**src/rtl/hvsync_decoder.sv**
```systemverilog
// hvsync_decoder
//   Receiving side of the VGA timing bundle. Samples hsync/vsync/display
//   from a sync source, recovers the pixel position, verifies the timing
//   against the configured parameter set, declares lock after one clean
//   frame and counts timing violations.
//
// Ports
//   clk          system clock
//   reset        synchronous, active-high reset
//   pix_en       pixel strobe; sampling and counting only when high
//   hsync_in     active-low horizontal sync
//   vsync_in     active-low vertical sync
//   display_in   display-enable from the source
//   hpos_rx      recovered horizontal position
//   vpos_rx      recovered vertical position
//   display_rx   recovered position lies in the visible area
//   locked       timing verified
//   frame_start  one-cycle pulse when locked and position becomes (0,0)
//   sync_err     one-cycle pulse per detected violation
//   err_count    saturating violation count
module hvsync_decoder #(
  parameter int H_DISPLAY = 640,
  parameter int H_FRONT   = 16,
  parameter int H_SYNC    = 96,
  parameter int H_BACK    = 48,
  parameter int V_DISPLAY = 480,
  parameter int V_BOTTOM  = 10,
  parameter int V_SYNC    = 2,
  parameter int V_TOP     = 33
) (
  input  logic       clk,
  input  logic       reset,
  input  logic       pix_en,
  input  logic       hsync_in,
  input  logic       vsync_in,
  input  logic       display_in,
  output logic [9:0] hpos_rx,
  output logic [9:0] vpos_rx,
  output logic       display_rx,
  output logic       locked,
  output logic       frame_start,
  output logic       sync_err,
  output logic [7:0] err_count
);

  localparam int H_SYNC_START = H_DISPLAY + H_FRONT;
  localparam int H_MAX        = H_DISPLAY + H_FRONT + H_SYNC + H_BACK - 1;
  localparam int V_SYNC_START = V_DISPLAY + V_BOTTOM;
  localparam int V_SYNC_END   = V_SYNC_START + V_SYNC - 1;
  localparam int V_MAX        = V_DISPLAY + V_BOTTOM + V_SYNC + V_TOP - 1;

  localparam logic [9:0] H_DISP_C   = 10'(H_DISPLAY);
  localparam logic [9:0] V_DISP_C   = 10'(V_DISPLAY);
  localparam logic [9:0] H_SS_C     = 10'(H_SYNC_START);
  localparam logic [9:0] H_MAX_C    = 10'(H_MAX);
  localparam logic [9:0] H_SYNC_C   = 10'(H_SYNC);
  localparam logic [9:0] V_SS_C     = 10'(V_SYNC_START);
  localparam logic [9:0] V_RISE_C   = 10'(V_SYNC_END + 1);
  localparam logic [9:0] V_MAX_C    = 10'(V_MAX);
  localparam logic [9:0] HLOW_MAX_C = 10'd1023;

  typedef enum logic [1:0] {
    SEARCH = 2'd0,
    CHECK  = 2'd1,
    LOCKED = 2'd2
  } state_t;

  state_t     state;
  state_t     state_nxt;
  logic       h_prev;
  logic       v_prev;
  logic [9:0] hlow;

  logic       h_fall;
  logic       h_rise;
  logic       v_fall;
  logic       v_rise;
  logic [9:0] nxt_h;
  logic [9:0] nxt_v;
  logic       nxt_disp;
  logic       violation;
  logic       frame_hit;
  logic [9:0] hpos_nxt;
  logic [9:0] vpos_nxt;
  logic [9:0] hlow_nxt;

  function automatic logic in_display(input logic [9:0] h, input logic [9:0] v);
    return (h < H_DISP_C) && (v < V_DISP_C);
  endfunction

  // Edge detection, freewheel prediction and timing checks for this sample
  always_comb begin
    h_fall    = h_prev & ~hsync_in;
    h_rise    = ~h_prev & hsync_in;
    v_fall    = v_prev & ~vsync_in;
    v_rise    = ~v_prev & vsync_in;
    nxt_h     = (hpos_rx == H_MAX_C) ? 10'd0 : hpos_rx + 10'd1;
    nxt_v     = vpos_rx;
    violation = 1'b0;
    hpos_nxt  = nxt_h;
    vpos_nxt  = vpos_rx;
    hlow_nxt  = hlow;

    if (hpos_rx == H_MAX_C) begin
      nxt_v = (vpos_rx == V_MAX_C) ? 10'd0 : vpos_rx + 10'd1;
    end else begin
      nxt_v = vpos_rx;
    end
    vpos_nxt = nxt_v;
    nxt_disp = in_display(nxt_h, nxt_v);

    if (state != SEARCH) begin
      // A simultaneous v_fall takes over the horizontal alignment, so the
      // h_fall position check is skipped in that case.
      if (h_fall && !v_fall && (nxt_h != H_SS_C)) begin
        violation = 1'b1;
      end else if (h_rise && (hlow != H_SYNC_C)) begin
        violation = 1'b1;
      end else if (v_fall && ((nxt_v != V_SS_C) || (nxt_h != 10'd0))) begin
        violation = 1'b1;
      end else if (v_rise && ((nxt_v != V_RISE_C) || (nxt_h != 10'd0))) begin
        violation = 1'b1;
      end else if (display_in != nxt_disp) begin
        violation = 1'b1;
      end else if ((nxt_h == H_SS_C) && !h_fall) begin
        violation = 1'b1;
      end else begin
        violation = 1'b0;
      end
    end else begin
      violation = 1'b0;
    end

    frame_hit = (state == LOCKED) && (nxt_h == 10'd0) && (nxt_v == 10'd0);

    // While searching (or on the sample that loses lock) the sync edges
    // re-align the counters; otherwise they simply freewheel.
    if ((state == SEARCH) || violation) begin
      if (v_fall) begin
        hpos_nxt = 10'd0;
        vpos_nxt = V_SS_C;
      end else if (h_fall) begin
        hpos_nxt = H_SS_C;
      end else begin
        hpos_nxt = nxt_h;
      end
    end else begin
      hpos_nxt = nxt_h;
    end

    // The falling-edge sample is itself the first low sample of the pulse.
    if (h_fall) begin
      hlow_nxt = 10'd1;
    end else if (!hsync_in && (hlow != HLOW_MAX_C)) begin
      hlow_nxt = hlow + 10'd1;
    end else begin
      hlow_nxt = hlow;
    end
  end

  // Next-state logic of the lock FSM
  always_comb begin
    state_nxt = state;
    case (state)
      SEARCH: begin
        if (v_fall) begin
          state_nxt = CHECK;
        end else begin
          state_nxt = SEARCH;
        end
      end
      CHECK: begin
        if (violation) begin
          state_nxt = SEARCH;
        end else if (v_fall) begin
          state_nxt = LOCKED;
        end else begin
          state_nxt = CHECK;
        end
      end
      LOCKED: begin
        if (violation) begin
          state_nxt = SEARCH;
        end else begin
          state_nxt = LOCKED;
        end
      end
      default: state_nxt = SEARCH;
    endcase
  end

  // Lock FSM state register
  always_ff @(posedge clk) begin
    if (reset) begin
      state <= SEARCH;
    end else if (pix_en) begin
      state <= state_nxt;
    end else begin
      state <= state;
    end
  end

  // Sample history, recovered position and status outputs
  always_ff @(posedge clk) begin
    if (reset) begin
      h_prev      <= 1'b0;
      v_prev      <= 1'b0;
      hlow        <= 10'd0;
      hpos_rx     <= 10'd0;
      vpos_rx     <= 10'd0;
      display_rx  <= 1'b0;
      locked      <= 1'b0;
      frame_start <= 1'b0;
      sync_err    <= 1'b0;
      err_count   <= 8'd0;
    end else begin
      frame_start <= 1'b0;
      sync_err    <= 1'b0;
      if (pix_en) begin
        h_prev      <= hsync_in;
        v_prev      <= vsync_in;
        hlow        <= hlow_nxt;
        hpos_rx     <= hpos_nxt;
        vpos_rx     <= vpos_nxt;
        display_rx  <= in_display(hpos_nxt, vpos_nxt);
        locked      <= (state_nxt == LOCKED);
        frame_start <= frame_hit;
        sync_err    <= violation;
        if (violation && (err_count != 8'hFF)) begin
          err_count <= err_count + 8'd1;
        end
      end
    end
  end

endmodule

```
**config.mk**
```make
export PLATFORM = ihp-sg13g2
export DESIGN_NAME = hvsync_decoder
export DESIGN_NICKNAME = d
export VERILOG_FILES = /design/src/rtl/hvsync_decoder.sv
export SDC_FILE = /design/constraint.sdc
export NUM_CORES = 1
export LEC_CHECK = 0
export BUFFER_PORTS_ARGS = -buffer_cell sg13g2_buf_2
export CORE_ASPECT_RATIO = 0.5
export CORE_UTILIZATION = 40
export CTS_CLUSTER_DIAMETER = 40
export CTS_CLUSTER_SIZE = 4
export DETAILED_ROUTE_END_ITERATION = 6
export GPL_TIMING_DRIVEN = 0
export PLACE_DENSITY = 0.65
export SYNTH_ARGS = -nofsm -noshare
export SYNTH_HDL_FRONTEND = slang
export SYNTH_SLANG_ARGS = --single-unit
```
**constraint.sdc**
```tcl
create_clock -name clk -period 1.7 [get_ports clk]
set_input_delay 0.255 -clock clk [delete_from_list [all_inputs] [get_ports clk]]
set_output_delay 0.255 -clock clk [all_outputs]
set_load 0.1 [all_outputs]
```
**ihp-sg13g2_excerpts/config.mk**
```make
# Excerpt of ihp-sg13g2/config.mk
# The design's config.mk overrides what is set with ?=.
export DONT_USE_CELLS += \
sg13g2_lgcp_1 \
sg13g2_sighold \
sg13g2_slgcp_1 \
sg13g2_dfrbp_2
export IO_PLACER_V ?= Metal2
export IO_PLACER_H ?= Metal3
export CORE_MARGIN ?= 17.5
export PLACE_DENSITY ?= 0.65
export MIN_ROUTING_LAYER    ?= Metal2
export MAX_ROUTING_LAYER    ?= Metal5
```
**ihp-sg13g2_excerpts/tech.lef**
```lef
# Excerpt of ihp-sg13g2/lef/sg13g2_tech.lef
LAYER Metal2
  TYPE ROUTING ;
  DIRECTION VERTICAL ;
  PITCH 0.48 ;
  WIDTH 0.20 ;
END Metal2
LAYER Metal3
  TYPE ROUTING ;
  DIRECTION HORIZONTAL ;
  PITCH 0.42 ;
  WIDTH 0.20 ;
END Metal3
LAYER Metal4
  TYPE ROUTING ;
  DIRECTION VERTICAL ;
  PITCH 0.48 ;
  WIDTH 0.20 ;
END Metal4
LAYER Metal5
  TYPE ROUTING ;
  DIRECTION HORIZONTAL ;
  PITCH 0.42 ;
  WIDTH 0.20 ;
END Metal5
# Excerpt of ihp-sg13g2/lef/sg13g2_stdcell.lef
SITE CoreSite
  CLASS CORE ;
  SIZE 0.48 BY 3.78 ;
END CoreSite
```
**ihp-sg13g2_excerpts/setRC.tcl**
```tcl
# Excerpt of ihp-sg13g2/setRC.tcl
# kohm/um and pF/um, for estimates until the routed wires are extracted.
set_layer_rc -layer Metal2 -resistance 2.53519E-03 -capacitance 1.69121E-04
set_layer_rc -layer Metal3 -resistance 1.54329E-03 -capacitance 1.82832E-04
set_layer_rc -layer Metal4 -resistance 6.31424E-04 -capacitance 1.66454E-04
set_layer_rc -layer Metal5 -resistance 6.84051E-04 -capacitance 8.57431E-05
set_wire_rc -signal -resistance 2.07259E-03 -capacitance 1.73072E-04
set_wire_rc -clock -resistance 2.48603E-03 -capacitance 1.44812E-04
```
**ihp-sg13g2_excerpts/cells.lib**
```liberty
/* An excerpt, not the whole library; the values are those that the flow read. It holds, for a
   selection of cell families, the type with the most total area after synthesis of the first run.
   Some cells of the worst setup path after layout of the first run are included. Delay tables are
   given for some arcs of that path. Of an arc's conditions, only those that set its delay on the
   path are kept. The other tables are samples, cut to their first index points. Other cells,
   attributes and tables are omitted. */
/* ihp-sg13g2/lib/sg13g2_stdcell_typ_1p20V_25C.lib */
library (sg13g2_stdcell_typ_1p20V_25C) {
  delay_model : table_lookup;
  capacitive_load_unit (1,pf);
  leakage_power_unit : "1pW";
  time_unit : "1ns";
  voltage_unit : "1V";
  nom_temperature : 25;
  nom_voltage : 1.2;
  operating_conditions (sg13g2_stdcell_typ_1p20V_25C) {
    process : 1;
    temperature : 25;
    voltage : 1.2;
  }
  power_lut_template (POWER_7x7ds1) {
    variable_1 : input_transition_time;
    variable_2 : total_output_net_capacitance;
  }
  lu_table_template (TIMING_DELAY_7x7ds1) {
    variable_1 : input_net_transition;
    variable_2 : total_output_net_capacitance;
  }
  power_lut_template (passive_POWER_7x1ds1) {
    variable_1 : input_transition_time;
  }
  cell (sg13g2_a21oi_1) {
    area : 9.072;
    cell_leakage_power : 114.477;
    pin (Y) {
      direction : "output";
      function : "!((A1*A2)+B1)";
    }
    pin (A1) {
      direction : "input";
      capacitance : 0.00301392;
    }
    pin (A2) {
      direction : "input";
      capacitance : 0.00304949;
    }
    pin (B1) {
      direction : "input";
      capacitance : 0.00287829;
    }
  }
  cell (sg13g2_a221oi_1) {
    area : 14.5152;
    pin (Y) {
      direction : "output";
      function : "!((A1*A2)+(B1*B2)+C1)";
      timing () {
        related_pin : "A2";
        timing_sense : negative_unate;
        timing_type : combinational;
        when : "(A1 * B1 * !B2 * !C1)";
        cell_rise (TIMING_DELAY_7x7ds1) {
          index_1 ("0.0186, 0.0966, 0.174, 0.3294, 0.6408, 1.263, 2.5074");
          index_2 ("0.001, 0.0234, 0.039, 0.0648, 0.108, 0.18, 0.3");
          values ( \
            "0.118621, 0.318279, 0.455509, 0.682144, 1.06126, 1.69295, 2.74547", \
            "0.148888, 0.349803, 0.48724, 0.714417, 1.09371, 1.72585, 2.77782", \
            "0.16945, 0.373222, 0.510878, 0.738071, 1.11769, 1.74922, 2.80309", \
            "0.200227, 0.415539, 0.554807, 0.782205, 1.16219, 1.79458, 2.84683", \
            "0.241427, 0.486626, 0.633852, 0.867223, 1.24912, 1.88153, 2.93511", \
            "0.2868, 0.592015, 0.759565, 1.01333, 1.41199, 2.05194, 3.10514", \
            "0.339234, 0.742133, 0.949066, 1.24206, 1.68704, 2.36914, 3.44898" \
          );
        }
      }
    }
    pin (A1) {
      direction : "input";
      capacitance : 0.00296655;
    }
    pin (A2) {
      direction : "input";
      capacitance : 0.00300247;
    }
    pin (B1) {
      direction : "input";
      capacitance : 0.00292453;
    }
    pin (B2) {
      direction : "input";
      capacitance : 0.00302059;
    }
    pin (C1) {
      direction : "input";
      capacitance : 0.0028559;
    }
  }
  cell (sg13g2_dfrbpq_1) {
    area : 48.9888;
    cell_leakage_power : 510.516;
    pin (Q) {
      direction : "output";
      function : "IQ";
    }
    pin (CLK) {
      direction : "input";
      capacitance : 0.00276968;
      internal_power () {
        rise_power (passive_POWER_7x1ds1) {
          index_1 ("0.0186, 0.0966");
          values ( \
            "0.0110468, 0.0106605" \
          );
        }
      }
    }
    pin (D) {
      direction : "input";
      capacitance : 0.00141962;
    }
    pin (RESET_B) {
      direction : "input";
      capacitance : 0.00508666;
    }
    ff (IQ,IQN) {
      clear : "RESET_B'";
      clocked_on : "CLK";
      next_state : "D";
    }
  }
  cell (sg13g2_nand2_1) {
    area : 7.2576;
    cell_leakage_power : 81.2456;
    pin (Y) {
      direction : "output";
      function : "!(A*B)";
    }
    pin (A) {
      direction : "input";
      capacitance : 0.00288593;
    }
    pin (B) {
      direction : "input";
      capacitance : 0.00297812;
    }
  }
  cell (sg13g2_nand2_2) {
    area : 10.8864;
    pin (Y) {
      direction : "output";
      function : "!(A*B)";
      timing () {
        related_pin : "B";
        timing_sense : negative_unate;
        timing_type : combinational;
        cell_fall (TIMING_DELAY_7x7ds1) {
          index_1 ("0.0186, 0.0966, 0.174, 0.3294, 0.6408, 1.263, 2.5074");
          index_2 ("0.001, 0.0468, 0.078, 0.1296, 0.216, 0.36, 0.6");
          values ( \
            "0.0335398, 0.133185, 0.199677, 0.309473, 0.493418, 0.799786, 1.31017", \
            "0.0573555, 0.170153, 0.237361, 0.347459, 0.53152, 0.838136, 1.34871", \
            "0.0707263, 0.201703, 0.271956, 0.383336, 0.567648, 0.874229, 1.38559", \
            "0.0874377, 0.253501, 0.332187, 0.450887, 0.638709, 0.946017, 1.45676", \
            "0.109149, 0.33448, 0.431088, 0.567201, 0.771483, 1.08904, 1.60204", \
            "0.141235, 0.454795, 0.580609, 0.752435, 0.993675, 1.34648, 1.8855", \
            "0.190172, 0.620193, 0.797667, 1.02807, 1.33693, 1.76615, 2.37824" \
          );
        }
      }
    }
    pin (A) {
      direction : "input";
      capacitance : 0.00559162;
    }
    pin (B) {
      direction : "input";
      capacitance : 0.00571313;
    }
  }
  cell (sg13g2_nor2_1) {
    area : 7.2576;
    cell_leakage_power : 82.9235;
    pin (Y) {
      direction : "output";
      function : "!(A+B)";
      internal_power () {
        related_pin : "B";
        rise_power (POWER_7x7ds1) {
          index_1 ("0.0186, 0.0966");
          index_2 ("0.001, 0.0234");
          values ( \
            "0.00214703, 0.00254861", \
            "0.00206685, 0.00230515" \
          );
        }
      }
    }
    pin (A) {
      direction : "input";
      capacitance : 0.00304068;
    }
    pin (B) {
      direction : "input";
      capacitance : 0.00291906;
    }
  }
  cell (sg13g2_o21ai_1) {
    area : 9.072;
    cell_leakage_power : 126.64;
    pin (Y) {
      direction : "output";
      function : "!((A1+A2)*B1)";
      timing () {
        related_pin : "A2";
        timing_sense : negative_unate;
        timing_type : combinational;
        cell_fall (TIMING_DELAY_7x7ds1) {
          index_1 ("0.0186, 0.0966, 0.174, 0.3294, 0.6408, 1.263, 2.5074");
          index_2 ("0.001, 0.0234, 0.039, 0.0648, 0.108, 0.18, 0.3");
          values ( \
            "0.0393224, 0.133673, 0.19786, 0.304057, 0.481726, 0.777599, 1.27088", \
            "0.0625656, 0.168741, 0.233757, 0.340186, 0.518086, 0.81456, 1.30742", \
            "0.0752713, 0.197652, 0.26575, 0.373535, 0.551716, 0.848064, 1.34173", \
            "0.0903018, 0.244209, 0.320506, 0.435625, 0.617644, 0.914489, 1.40805", \
            "0.105905, 0.314431, 0.408094, 0.540585, 0.739224, 1.04678, 1.54334", \
            "0.119384, 0.412472, 0.536391, 0.703169, 0.938571, 1.28172, 1.80436", \
            "0.127418, 0.532428, 0.707497, 0.935265, 1.23622, 1.65535, 2.25106" \
          );
        }
      }
    }
    pin (A1) {
      direction : "input";
      capacitance : 0.00337155;
    }
    pin (A2) {
      direction : "input";
      capacitance : 0.0033406;
    }
    pin (B1) {
      direction : "input";
      capacitance : 0.00320963;
    }
  }
}
```
; ---- After elaboration in Yosys (flattened, before gate mapping)
; Cells that the tools add are included.
[classes]
n_addsub = 4
n_lt_le_gt_ge = 4
eq_ne = 13
n_mux = 22
bitwise = 9
n_reduce_logical = 27
[op_table]
columns = cell, count
row1 = $mux 10, 10
row2 = $add 10x1->10 const B, 3
row3 = $eq 10x10->1 const B, 3
row4 = $logic_not 10->1, 2
row5 = $lt 10x10->1 const B, 2
row6 = $lt 10x9->1 const B, 2
row7 = $ne 10x10->1 const B, 2
row8 = $ne 10x9->1 const B, 2
row9 = $logic_and 1x1->1, 12
row10 = $ne 10x7->1 const B, 1
row11 = $reduce_bool 10->1, 1
row12 = $add 8x1->8 const B, 1
row13 = $mux 1, 8
row14 = $ne 8x8->1 const B, 1
row15 = $mux 2, 3
row16 = $pmux 2 s3, 1
row17 = $not 1->1, 5
row18 = $and 1x1->1, 4
row19 = $eq 2x2->1 const B, 2
row20 = $reduce_and 2->1, 2
row21 = $reduce_bool 2->1, 2
row22 = $logic_not 1->1, 3
row23 = $logic_or 1x1->1, 3
row24 = $eq 2x1->1 const B, 1
row25 = other kinds (3), 3
[word_totals]
regBits = 46
out_inout_bits = 32
elab_cells = 90

; ---- Depth between registers and ports, before layout
; Gate-level depths: netlist of the first run.
[depth]
word_depth = 16
mapped_depth = 11
depth_no_buf = 8

; ---- Worst setup path before layout of the first run
; No wires, ideal clock.
[synth_path]
path_kind = flip-flop to flip-flop
startpoint = register hpos_rx[1]
endpoint = register err_count[3]
setup_time_ps = 122
arrival_ps = 2091
t_required_ps = 1578
path_slack_ps = -513
path_stages_with_launch = 12
period_less_slack_ps = 2213
cell_sequence = dfrbpq_1 -> and4_1 -> buf_8 -> nand2_2 -> buf_4 -> or4_1 -> a221oi_1 -> o21ai_1 -> mux2_1 -> buf_4 -> nor4_2 -> mux2_1
[synth_between]
elab_chain_len = 13
elab_cells_between_ends = 28
cone_classes = add/sub: 1 / order compare: 2 / eq/ne: 6 / mux: 9 / reduce/logical: 10
[synth_lines]
columns = item, line_no
row1 = start: declaration, 37  ; output logic [9:0] hpos_rx,
row2 = start signal: assignment, 223  ; hpos_rx <= hpos_nxt;
row3 = $add 10x1->10 or $eq 10x10->1 (tied branches), "97, 104"
row4 = $mux 10 (on tied branches), "97, 104"
row5 = "$lt 10x10->1, or another cell as far along", 88  ; return (h < H_DISP_C) && (v < V_DISP_C);
row6 = $logic_and 1x1->1 (on tied branches), "88, 125"
row7 = $ne 1x1->1 or $mux 1 (tied branches), "123, 125"
row8 = $mux 1, 123  ; end else if (display_in != nxt_disp) begin
row9 = $mux 1, 121  ; end else if (v_rise && ((nxt_v != V_RISE_C) || (nxt_h != 10'd0))) begin
row10 = $mux 1, 119  ; end else if (v_fall && ((nxt_v != V_SS_C) || (nxt_h != 10'd0))) begin
row11 = $mux 1, 117  ; end else if (h_rise && (hlow != H_SYNC_C)) begin
row12 = $mux 1 (*), 115  ; if (h_fall && !v_fall && (nxt_h != H_SS_C)) begin
row13 = $mux 1 (*), 112  ; if (state != SEARCH) begin
row14 = $logic_and 1x1->1 (*), 229  ; if (violation && (err_count != 8'hFF)) begin
row15 = $reduce_and 2->1 (no source line) (*), -
row16 = end signal: assignment, 230  ; err_count <= err_count + 8'd1;
row17 = end: declaration, 43  ; output logic [7:0] err_count
; Mark *: on every way between the ends. The rest lies on a longest branch, timed or not.
; A chain may end at the register's enable or synchronous reset.

; ---- Worst setup path in the final report of the first run
[layout_path]
startpoint = register hpos_rx[0]
endpoint = register err_count[1]
; The elaborated chain is that of the path after synthesis.

; ---- Cells and area after synthesis of the first run, for the excerpt's cell types
[synth_cell_usage]
columns = cell_type, count, total_area_um2
row1 = dfrbpq_1, 45, 2204.5
row2 = nor2_1, 49, 355.6
row3 = a21oi_1, 31, 281.2
row4 = o21ai_1, 30, 272.2
row5 = nand2_1, 37, 268.5
row6 = a221oi_1, 8, 116.1
row7 = nand2_2, 1, 10.9
row8 = other types (24), 185, 1922.8
row9 = total, 386, 5431.9

; ---- Worst setup path after layout of the first run, arc by arc
; Loads are pin plus wire capacitance. Wire resistance can move a delay away from a plain table lookup.
[layout_launch]
path_kind = flip-flop to flip-flop
launch_clk_at_ns = 0.1766
[layout_arcs]
columns = cell_type, arc, edge_in_out, input_wire_delay_ns, in_slew_ns, fanout, load_pF, arc_delay_ns
row1 = dfrbpq_2, CLK -> Q, rise -> rise, 0.0000, 0.0306, 2, 0.0076, 0.1836
row2 = and4_1, D -> X, rise -> rise, 0.0001, 0.0307, 1, 0.0104, 0.1786
row3 = buf_8, A -> X, rise -> rise, 0.0001, 0.0650, 3, 0.0198, 0.0857
row4 = nand2_2, B -> Y, rise -> fall, 0.0002, 0.0252, 2, 0.0143, 0.0647
row5 = buf_8, A -> X, fall -> fall, 0.0002, 0.0761, 3, 0.0186, 0.0966
row6 = or4_1, D -> X, fall -> fall, 0.0002, 0.0242, 2, 0.0079, 0.1692
row7 = a221oi_1, A2 -> Y, fall -> rise, 0.0001, 0.0556, 1, 0.0064, 0.1817
row8 = o21ai_1, A2 -> Y, rise -> fall, 0.0000, 0.1483, 2, 0.0171, 0.1551
row9 = mux2_2, S -> X, fall -> fall, 0.0004, 0.1212, 2, 0.0172, 0.1963
row10 = buf_8, A -> X, fall -> fall, 0.0004, 0.0562, 6, 0.0362, 0.0932
row11 = nor4_2, A -> Y, fall -> rise, 0.0009, 0.0293, 1, 0.0073, 0.1524
row12 = mux2_1, S -> X, rise -> fall, 0.0001, 0.1325, 1, 0.0033, 0.1886
[layout_path_end]
arrival_ns = 1.9250
t_required_ns = 1.7615
path_slack_ns = -0.1635

==> metrics.txt, run 1 <==
status=finished with violations; violated checks=negative setup slack; PortBufs=36; CTS tree=done; area grow syn2layout=26.5%; initial antenna violation count=0; Worst Setup Path Type=reg -> reg; CP required=1760 ps; io pins=38; Static Leak=~410 nW; Core Rows=21; vias per inst=about 6; most common cell after layout, fill and taps aside=buf_1; count of cell types in the netlist=31; DP HPWL=9.08 mm; vias in the first global route=just over 3k; starting density of the core=0.417; reg2reg setup slack=-160 ps; Max stage delay cell, worst path=mux2_2; CP endpoint kind=flip-flop; utilization after layout=0.527; top cell type's share of synthesized area=0.406; Seq/Total Area, Yosys=0.406; Synth warnings=1; Setup crit start kind=flip-flop; Design Power=around 2.4 mW; first-pass GRT wire length=between 15 and 20 mm; antenna cells=0; final worst slack=-163 ps; core area=13000 um2; CTS Hold Bufs=0; CP peak stage delay=200 ps; Post-Route Setup TNS=-1270 ps; dpl ws=-524 ps; CP top delay family=simple AND/OR/NAND/NOR gates; pin count of the biggest net entering global routing=9; number of routed nets with antenna violations=0; CTS sink cnt=between 40 and 50; max frequency=537 MHz; DIE WIDTH=200 um; Final Hold Fails=0; Placed Cells=486; CP Cell Sequence=and4_1, buf_8, nand2_2, buf_8, or4_1, a221oi_1, o21ai_1, mux2_2, buf_8, nor4_2, mux2_1; Critical Path AT=1920 ps; GP Congestion=approximately 0.46; PD cells=345 nW/um2; wire per inst=23.4 um; worst path bufs/invs=3; Starting DRT DRC Count=184; nets=531; Synth Cell Area=5430 um2; Max Cap Violations=0; CTS H-tree depth=3; CP Max Fanout=6; drt total wl=12.4 mm; WP depth=11; Syn Inst Count=386; non-filler cells in the finished layout=530; # Taps=0; Min-Delay Path Depth=3; Slew headroom=0.873; die height=roughly 120 um; number of synthesized register bits=45; Worst-path clk slew=30 ps; min cycle time layout=~1900 ps; clock root buffer=buf_8; global route overflow=0; Clk Latency, worst-skew pair=~180 ps; dominant cell type by area after synthesis=dfrbpq_1; Total GRT Usage=0.0730; CP most frequent cell=buf_8; average cell area after synthesis=between 10 and 15 um2; clock buffer depth=2; drc violations=0; VDD IR-drop max=0.00982 V; Tcrit/Tclk final=1.10; CTS Buf Count=9; final hold slack=~280 ps; Die ar.=23500 um2; dpl cell area=6250 um2; Slew Viols, Final=0; clk_skew=6.11 ps; final instance area=6870 um2; share of post-route cells with drive strength above 1=0.172; worst-case reg-to-reg path depth=11; max-fanout violation count=0; # setup viols final=11; Least-Margin Pin Slew=320 ps; synth top area cells=dfrbpq_1 41%, nor2_1 6.5%, a21oi_1 5.2%; Hold Path Class=in -> reg; 1st-pass router iterations=5; vias=3112; commonest cells after routing, fill and taps aside=58 x buf_1, 47 x nor2_1, 45 x tiehi, 44 x buf_2, 36 x dfrbpq_1; RSZ-0062 raised after global routing=true
[cell usage after synthesis]
cell type   n
nor2_1     49
dfrbpq_1   45
nand2_1    37
a21oi_1    31
o21ai_1    30
nor3_1     21
inv_1      20
buf_1      16
nand3_1    16
nor2b_1    15
a22oi_1    12
nand4_1    12
and2_1     11
mux2_1     10
a221oi_1    8
a21o_1      7
nor4_1      7
and3_1      6
and4_1      5
nand2b_1    5
buf_4       4
nor4_2      4
or4_1       4
nand3b_1    3
or2_1       2
buf_2       1
buf_8       1
nand2_2     1
nor2_2      1
tiehi       1
xnor2_1     1
[worst register-to-register path, stage delays in order (launching register included)]
cell and delay [ps]:
dfrbpq_2 180, and4_1 180, buf_8 90, nand2_2 60, buf_8 100, or4_1 170, a221oi_1 180, o21ai_1 160
mux2_2 200, buf_8 90, nor4_2 150, mux2_1 190
[cell type report]
type | count | area [um2]
fill | 776 | 6160
multi-input combinational | 298 | 3000
sequential | 45 | 2220
timing repair buffer | 86 | 769
tie | 45 | 327
clock buffer | 13 | 241
buffer | 20 | 192
inverter | 20 | 109
clock inverter | 3 | 16.3
[cells by family (layout without fill, tap and decap cells)]
logic type                Yosys count  after routing  share of synthesized area
muxes                              10             10                     0.0334
AOI/OAI and AO/OA                  88             88                      0.164
buffers and inverters              42            142                     0.0581
other                               1             45                    0.00134
and+or+nand+nor                   199            199                      0.335
xor gates and xnor gates            1              1                    0.00267
DFF                                45             45                      0.406
[power breakdown]
| part | switching (mW) | total [mW] | internal [mW] |
|---|---|---|---|
| clock | 0.292 | 0.713 | 0.421 |
| combinational | 0.138 | 0.191 | 0.0531 |
| sequential | 0.0122 | 1.47 | 1.46 |
| total | 0.442 | 2.37 | 1.93 |
[sequential cells by signal, indices dropped and copies added (netlist names), 2 cells and up]
register / cells
err_count: 8
hlow: 10
vpos_rx: 10
hpos_rx: 10
state: 2
[worst paths after layout]
path,from,to
setup / recovery,hpos_rx[0]$_SDFFE_PP0P_,err_count[1]$_SDFFE_PP0P_
hold / removal,vsync_in,v_prev$_SDFFE_PP0P_
setup reg to reg,hpos_rx[0]$_SDFFE_PP0P_,err_count[1]$_SDFFE_PP0P_
hold reg to reg,v_prev$_SDFFE_PP0P_,v_prev$_SDFFE_PP0P_
[repair_timing]
item,CTS,global route
pin swaps,21,9
setup buffers,71,6
setup endpoints to repair,12,23
gates resized for setup,26,8
[per-layer routing]
layer | track usage | routed length [um]
Metal2 | 0.168 | 5910
Metal5 | 0 | 39
Metal3 | 0.127 | 5950
Metal4 | 0.000757 | 508
(Power assumes the default switching activity.)
==> run 2, diff against run 1 <==
--- a/config.mk
+++ b/config.mk
@@ -12,7 +12,7 @@
 export CTS_CLUSTER_SIZE = 4
 export DETAILED_ROUTE_END_ITERATION = 6
 export GPL_TIMING_DRIVEN = 0
-export PLACE_DENSITY = 0.65
+export PLACE_DENSITY_LB_ADDON = 0.3
 export SYNTH_ARGS = -nofsm -noshare
 export SYNTH_HDL_FRONTEND = slang
 export SYNTH_SLANG_ARGS = --single-unit
==> metrics.txt, run 2 (same netlist as run 1, synthesis figures left out) <==
status=finished with violations; violated checks=negative setup slack; vias=3219; die height=117 um; worst-case reg-to-reg path depth=12; antenna cells=0; number of routed nets with antenna violations=0; CP Cell Sequence=and4_1, buf_8, nand2_2, buf_8, buf_16, nor4_2, a221oi_1, o21ai_1, mux2_2, buf_16, nor4_2, mux2_1; io pins=38; # Taps=0; utilization after layout=0.544; Max stage delay cell, worst path=mux2_2; clk_skew=5.32 ps; Die ar.=23500 um2; initial antenna violation count=0; final hold slack=280 ps; Worst-path clk slew=around 30 ps; Starting DRT DRC Count=227; core area=13000 um2; 1st-pass router iterations=4; area grow syn2layout=30.4%; vias per inst=approximately 5.9; CP peak stage delay=260 ps; CTS sink cnt=45; max frequency=just over 500 MHz; starting density of the core=0.417; Tcrit/Tclk final=1.14; final worst slack=-232 ps; min cycle time layout=1930 ps; Max Cap Violations=0; CTS Hold Bufs=0; CTS tree=done; Metal4 Use GR=0.00151; Clk Latency, worst-skew pair=approximately 180 ps; clock root buffer=buf_8; RR Startpoint=hpos_rx[0]$_SDFFE_PP0P_; PD cells=336 nW/um2; Worst Hold Path EP=v_prev$_SDFFE_PP0P_; filler instances=771; GRT Max-Usage Layer=Metal2; Total GRT Usage=0.0725; # setup viols final=10; Min-Delay Path Depth=3; CTS H-tree depth=3; Worst Setup Path Type=reg -> reg; CP endpoint kind=flip-flop; startpoint of the worst hold path=vsync_in; Core Rows=21; wire per inst=23.7 um; CP Launch Point=hpos_rx[0]$_SDFFE_PP0P_; commonest cells after routing, fill and taps aside=70 x buf_1, 45 x nor2_1, 45 x tiehi, 44 x buf_2, 36 x nand2_1; Critical Path AT=1990 ps; clock buffer depth=2; Slew headroom=0.890; CP Max Fanout=7; DIE WIDTH=200 um; Final Hold Fails=0; global route overflow=0; most common cell after layout, fill and taps aside=buf_1; CTS Buf Count=9; nets=roughly 550; max-fanout violation count=0; Slew Viols, Final=0; Metal3 Use GR=0.125; drc violations=0; Hold Path Class=in -> reg; first-pass GRT wire length=19.8 mm; GP Congestion=0.454; Design Power=2.38 mW; RSZ-0062 raised after global routing=true; share of post-route cells with drive strength above 1=0.178; drt total wl=12.9 mm; VDD IR-drop max=0.00359 V; Regs by FF count=hlow: 10 flops, hpos_rx: 10 flops, vpos_rx: 10 flops; Static Leak=401 nW; vias in the first global route=3064; reg2reg setup slack=-230 ps; Least-Margin Pin Slew=275 ps; worst r2r dst=err_count[1]$_SDFFE_PP0P_; Setup crit start kind=flip-flop; PortBufs=36; CP required=1760 ps; pin count of the biggest net entering global routing=9; GR Layer Usage Metal2=0.168; DP HPWL=9.04 mm
[run 2: routing by layer]
layer	wire length, um	up-vias
Metal1	-	1677
Metal2	6350	1444
Metal3	5990	98
Metal4	575	0
Metal5	0	-
[run 2: area by class of cell]
cell class	instances	area, um2	share of cell area
flip-flops and latches	45	2220	0.314
repair buffers	103	992	0.140
tie cells	45	327	0.0461
multi-input cells	298	3010	0.424
inverters	20	109	0.0154
plain buffers	18	171	0.0241
clock inverters	3	16.3	0.00230
clock buffers	13	241	0.0341
[run 2: through the flow]
| stage | std cells | setup WS, ps | setup TNS [ps] | instance area (um2) |
|---|---|---|---|---|
| 2_1_floorplan | 430 | -290 | -2140 | 5780 |
| 3_3_place_gp | 466 | -268 | -2130 | 6100 |
| 3_5_place_dp | 486 | -576 | -5210 | 6250 |
| 4_1_cts | 526 | -141 | -852 | 6840 |
| 5_1_grt | 545 | -286 | -2430 | 7090 |
| 6_report | 545 | -232 | -1750 | 7090 |
[run 2: worst max-delay path by stage]
stage / slack [ps] / cells past startpoint / end
2_1_floorplan: -290 / 11 / err_count[1]$_SDFFE_PP0P_
3_3_place_gp: -270 / 11 / err_count[1]$_SDFFE_PP0P_
3_5_place_dp: -580 / 13 / err_count[1]$_SDFFE_PP0P_
4_1_cts: -140 / 11 / err_count[1]$_SDFFE_PP0P_
5_1_grt: -290 / 12 / err_count[1]$_SDFFE_PP0P_
6_report: -230 / 12 / err_count[1]$_SDFFE_PP0P_
[run 2: critical path: cells and delay by family, from the launching register on]
family | cells | cell delay [ps]
AND/OR/NAND/NOR | 4 | 530
multiplexers | 2 | 450
buffers and inverters | 4 | 340
AO/OA/AOI/OAI | 2 | 300
flip-flops | 1 | 190
[run 2: timing repair]
| action | in CTS | in global routing |
|---|---|---|
| pin swaps | 15 | 20 |
| setup endpoints to repair | 13 | 23 |
| gates resized for setup | 25 | 22 |
| setup buffers | 25 | 24 |
[run 2: report_power, final]
group | switching [mW] | total (mW) | internal, mW
Sequential | 0.0121 | 1.47 | 1.46
Combinational | 0.142 | 0.200 | 0.0578
Clock | 0.294 | 0.716 | 0.421
Total | 0.448 | 2.38 | 1.93
==> run 3, diff against run 2 <==
--- a/config.mk
+++ b/config.mk
@@ -8,11 +8,13 @@
 export BUFFER_PORTS_ARGS = -buffer_cell sg13g2_buf_2
 export CORE_ASPECT_RATIO = 0.5
 export CORE_UTILIZATION = 40
+export CTS_BUF_LIST = sg13g2_buf_4
 export CTS_CLUSTER_DIAMETER = 40
 export CTS_CLUSTER_SIZE = 4
 export DETAILED_ROUTE_END_ITERATION = 6
 export GPL_TIMING_DRIVEN = 0
 export PLACE_DENSITY_LB_ADDON = 0.3
+export RECOVER_POWER = 50
 export SYNTH_ARGS = -nofsm -noshare
 export SYNTH_HDL_FRONTEND = slang
 export SYNTH_SLANG_ARGS = --single-unit
==> metrics.txt, run 3 (same netlist as run 1, synthesis figures left out) <==
status=finished with violations; violated checks=negative setup slack; PortBufs=36; Net Switching=~0.42 mW; RSZ-0062 raised after global routing=true; final worst slack=-204 ps; Hold Path Class=in -> reg; clock power share=0.221; share of post-route cells with drive strength above 1=0.126; initial antenna violation count=0; non-filler cells in the finished layout=541; antenna cells=0; 1st-pass router iterations=4; DIE WIDTH=200 um; reg2reg setup slack=-200 ps; switch share=0.196; core area=13000 um2; Final Hold Fails=0; clock root buffer=buf_4; area grow syn2layout=27.4%; Clk Latency, worst-skew pair=240 ps; worst r2r dst=err_count[1]$_SDFFE_PP0P_; CP Launch Point=hpos_rx[2]$_SDFFE_PP0P_; vias per inst=5.89; Setup crit start kind=flip-flop; commonest cells after routing, fill and taps aside=92 x buf_1, 46 x nor2_1, 45 x tiehi, 36 x nand2_1, 35 x dfrbpq_1; Comb pwr share=0.093; CP endpoint=err_count[1]$_SDFFE_PP0P_; starting density of the core=0.417; CP endpoint kind=flip-flop; CP Max Fanout=7; DP HPWL=about 9 mm; Starting DRT DRC Count=201; filler instances=791; Max Cap Violations=0; # Taps=0; max-fanout violation count=0; final instance area=6920 um2; die height=117 um; vias=3187; footprint of the multi-input gates=3020 um2; Int Pwr=1.71 mW; first-pass GRT wire length=roughly 20 mm; CTS H-tree depth=3; CTS Buf Count=9; min cycle time layout=1900 ps; max frequency=525 MHz; GP Congestion=0.454; clk_skew=8.80 ps; utilization after layout=0.531; most common cell after layout, fill and taps aside=buf_1; vias in the first global route=approximately 3.1k; Worst-path clk slew=50 ps; dpl ws=-576 ps; nets=approximately 540; global route overflow=0; drc violations=0; CTS Hold Bufs=0; Seq pwr share=0.686; Worst Setup Path Type=reg -> reg; dpl cell area=6250 um2; drt total wl=12.7 mm; wire per inst=about 24 um; io pins=38; CTS sink cnt=45; Critical Path AT=approximately 2000 ps; Slew headroom=0.830; register area=2220 um2; clock buffer depth=2; Die ar.=23500 um2; PD cells=308 nW/um2; Core Rows=21; Slew Viols, Final=0; worst-case reg-to-reg path depth=12; Total GRT Usage=0.0730; CP required=around 1800 ps; number of routed nets with antenna violations=0; Static Leak=403 nW; VDD IR-drop max=around 0.0052 V; Tcrit/Tclk final=1.12; Placed Cells=486; Regs by FF count=hlow: 10 flops, hpos_rx: 10 flops, vpos_rx: 10 flops; RR Startpoint=hpos_rx[2]$_SDFFE_PP0P_; Design Power=2.13 mW; Least-Margin Pin Slew=426 ps; pin count of the biggest net entering global routing=9; # setup viols final=10; CTS tree=done
[run 3: critical path, stage by stage, from the launching register on]
cell,delay [ps]
dfrbpq_2,190
and4_1,170
buf_8,80
nand2_2,60
buf_8,100
buf_16,70
nor4_2,140
a221oi_1,70
o21ai_1,210
mux2_2,250
buf_16,90
nor4_2,160
mux2_1,190
[run 3: power by group through the flow]
stage          clock [mW]  sequential, mW  combinational [mW]
4_1_cts             0.491            1.46               0.188
6_report            0.472            1.46               0.198
2_1_floorplan           0            1.52              0.0858
3_3_place_gp            0            1.48               0.165
5_1_grt             0.532            1.46               0.215
3_5_place_dp            0            1.48               0.175
[run 3: worst min path at each step]
stage,from,endpoint,slack [ps],cells after the start
after global routing,vsync_in,v_prev$_SDFFE_PP0P_,210,3
final,vsync_in,v_prev$_SDFFE_PP0P_,220,3
after floorplan,hlow[9]$_SDFFE_PP0P_,hlow[9]$_SDFFE_PP0P_,300,2
after global placement,hlow[9]$_SDFFE_PP0P_,hlow[9]$_SDFFE_PP0P_,310,2
after CTS,vsync_in,v_prev$_SDFFE_PP0P_,200,3
after detailed placement,display_rx$_SDFFE_PP0P_,display_rx$_SDFFE_PP0P_,310,2
[run 3: routing by layer]
metal	vias to the layer above	wire, um	part of all wire	global-route usage
Metal1	1666	-	-	-
Metal2	1391	6120	0.48	0.167
Metal3	122	5830	0.46	0.126
Metal4	8	710	0.056	0.00284
Metal5	-	60	0.0047	0
[run 3: timing repair]
action	CTS	global route
endpoints found under the setup margin	13	24
resized for setup	24	20
pin swaps	16	16
setup buffers	25	19
endpoints found under the hold margin	0	0
gates cloned	0	0
[run 3: cell type report]
class	instances	area share
plain buffers	18	0.0246
clock buffers	9	0.0189
clock inverters	7	0.00550
inverters	20	0.0157
multi-input cells	298	0.436
flip-flops and latches	45	0.321
tie cells	45	0.0472
repair buffers	99	0.131
[run 3: metrics by stage]
stage | hold slack [ps] | setup TNS, ps
final | 215 | -1750
after global routing | 209 | -2460
after CTS | 201 | -922
after detailed placement | 308 | -5210
after global placement | 310 | -2130
after floorplan | 296 | -2140
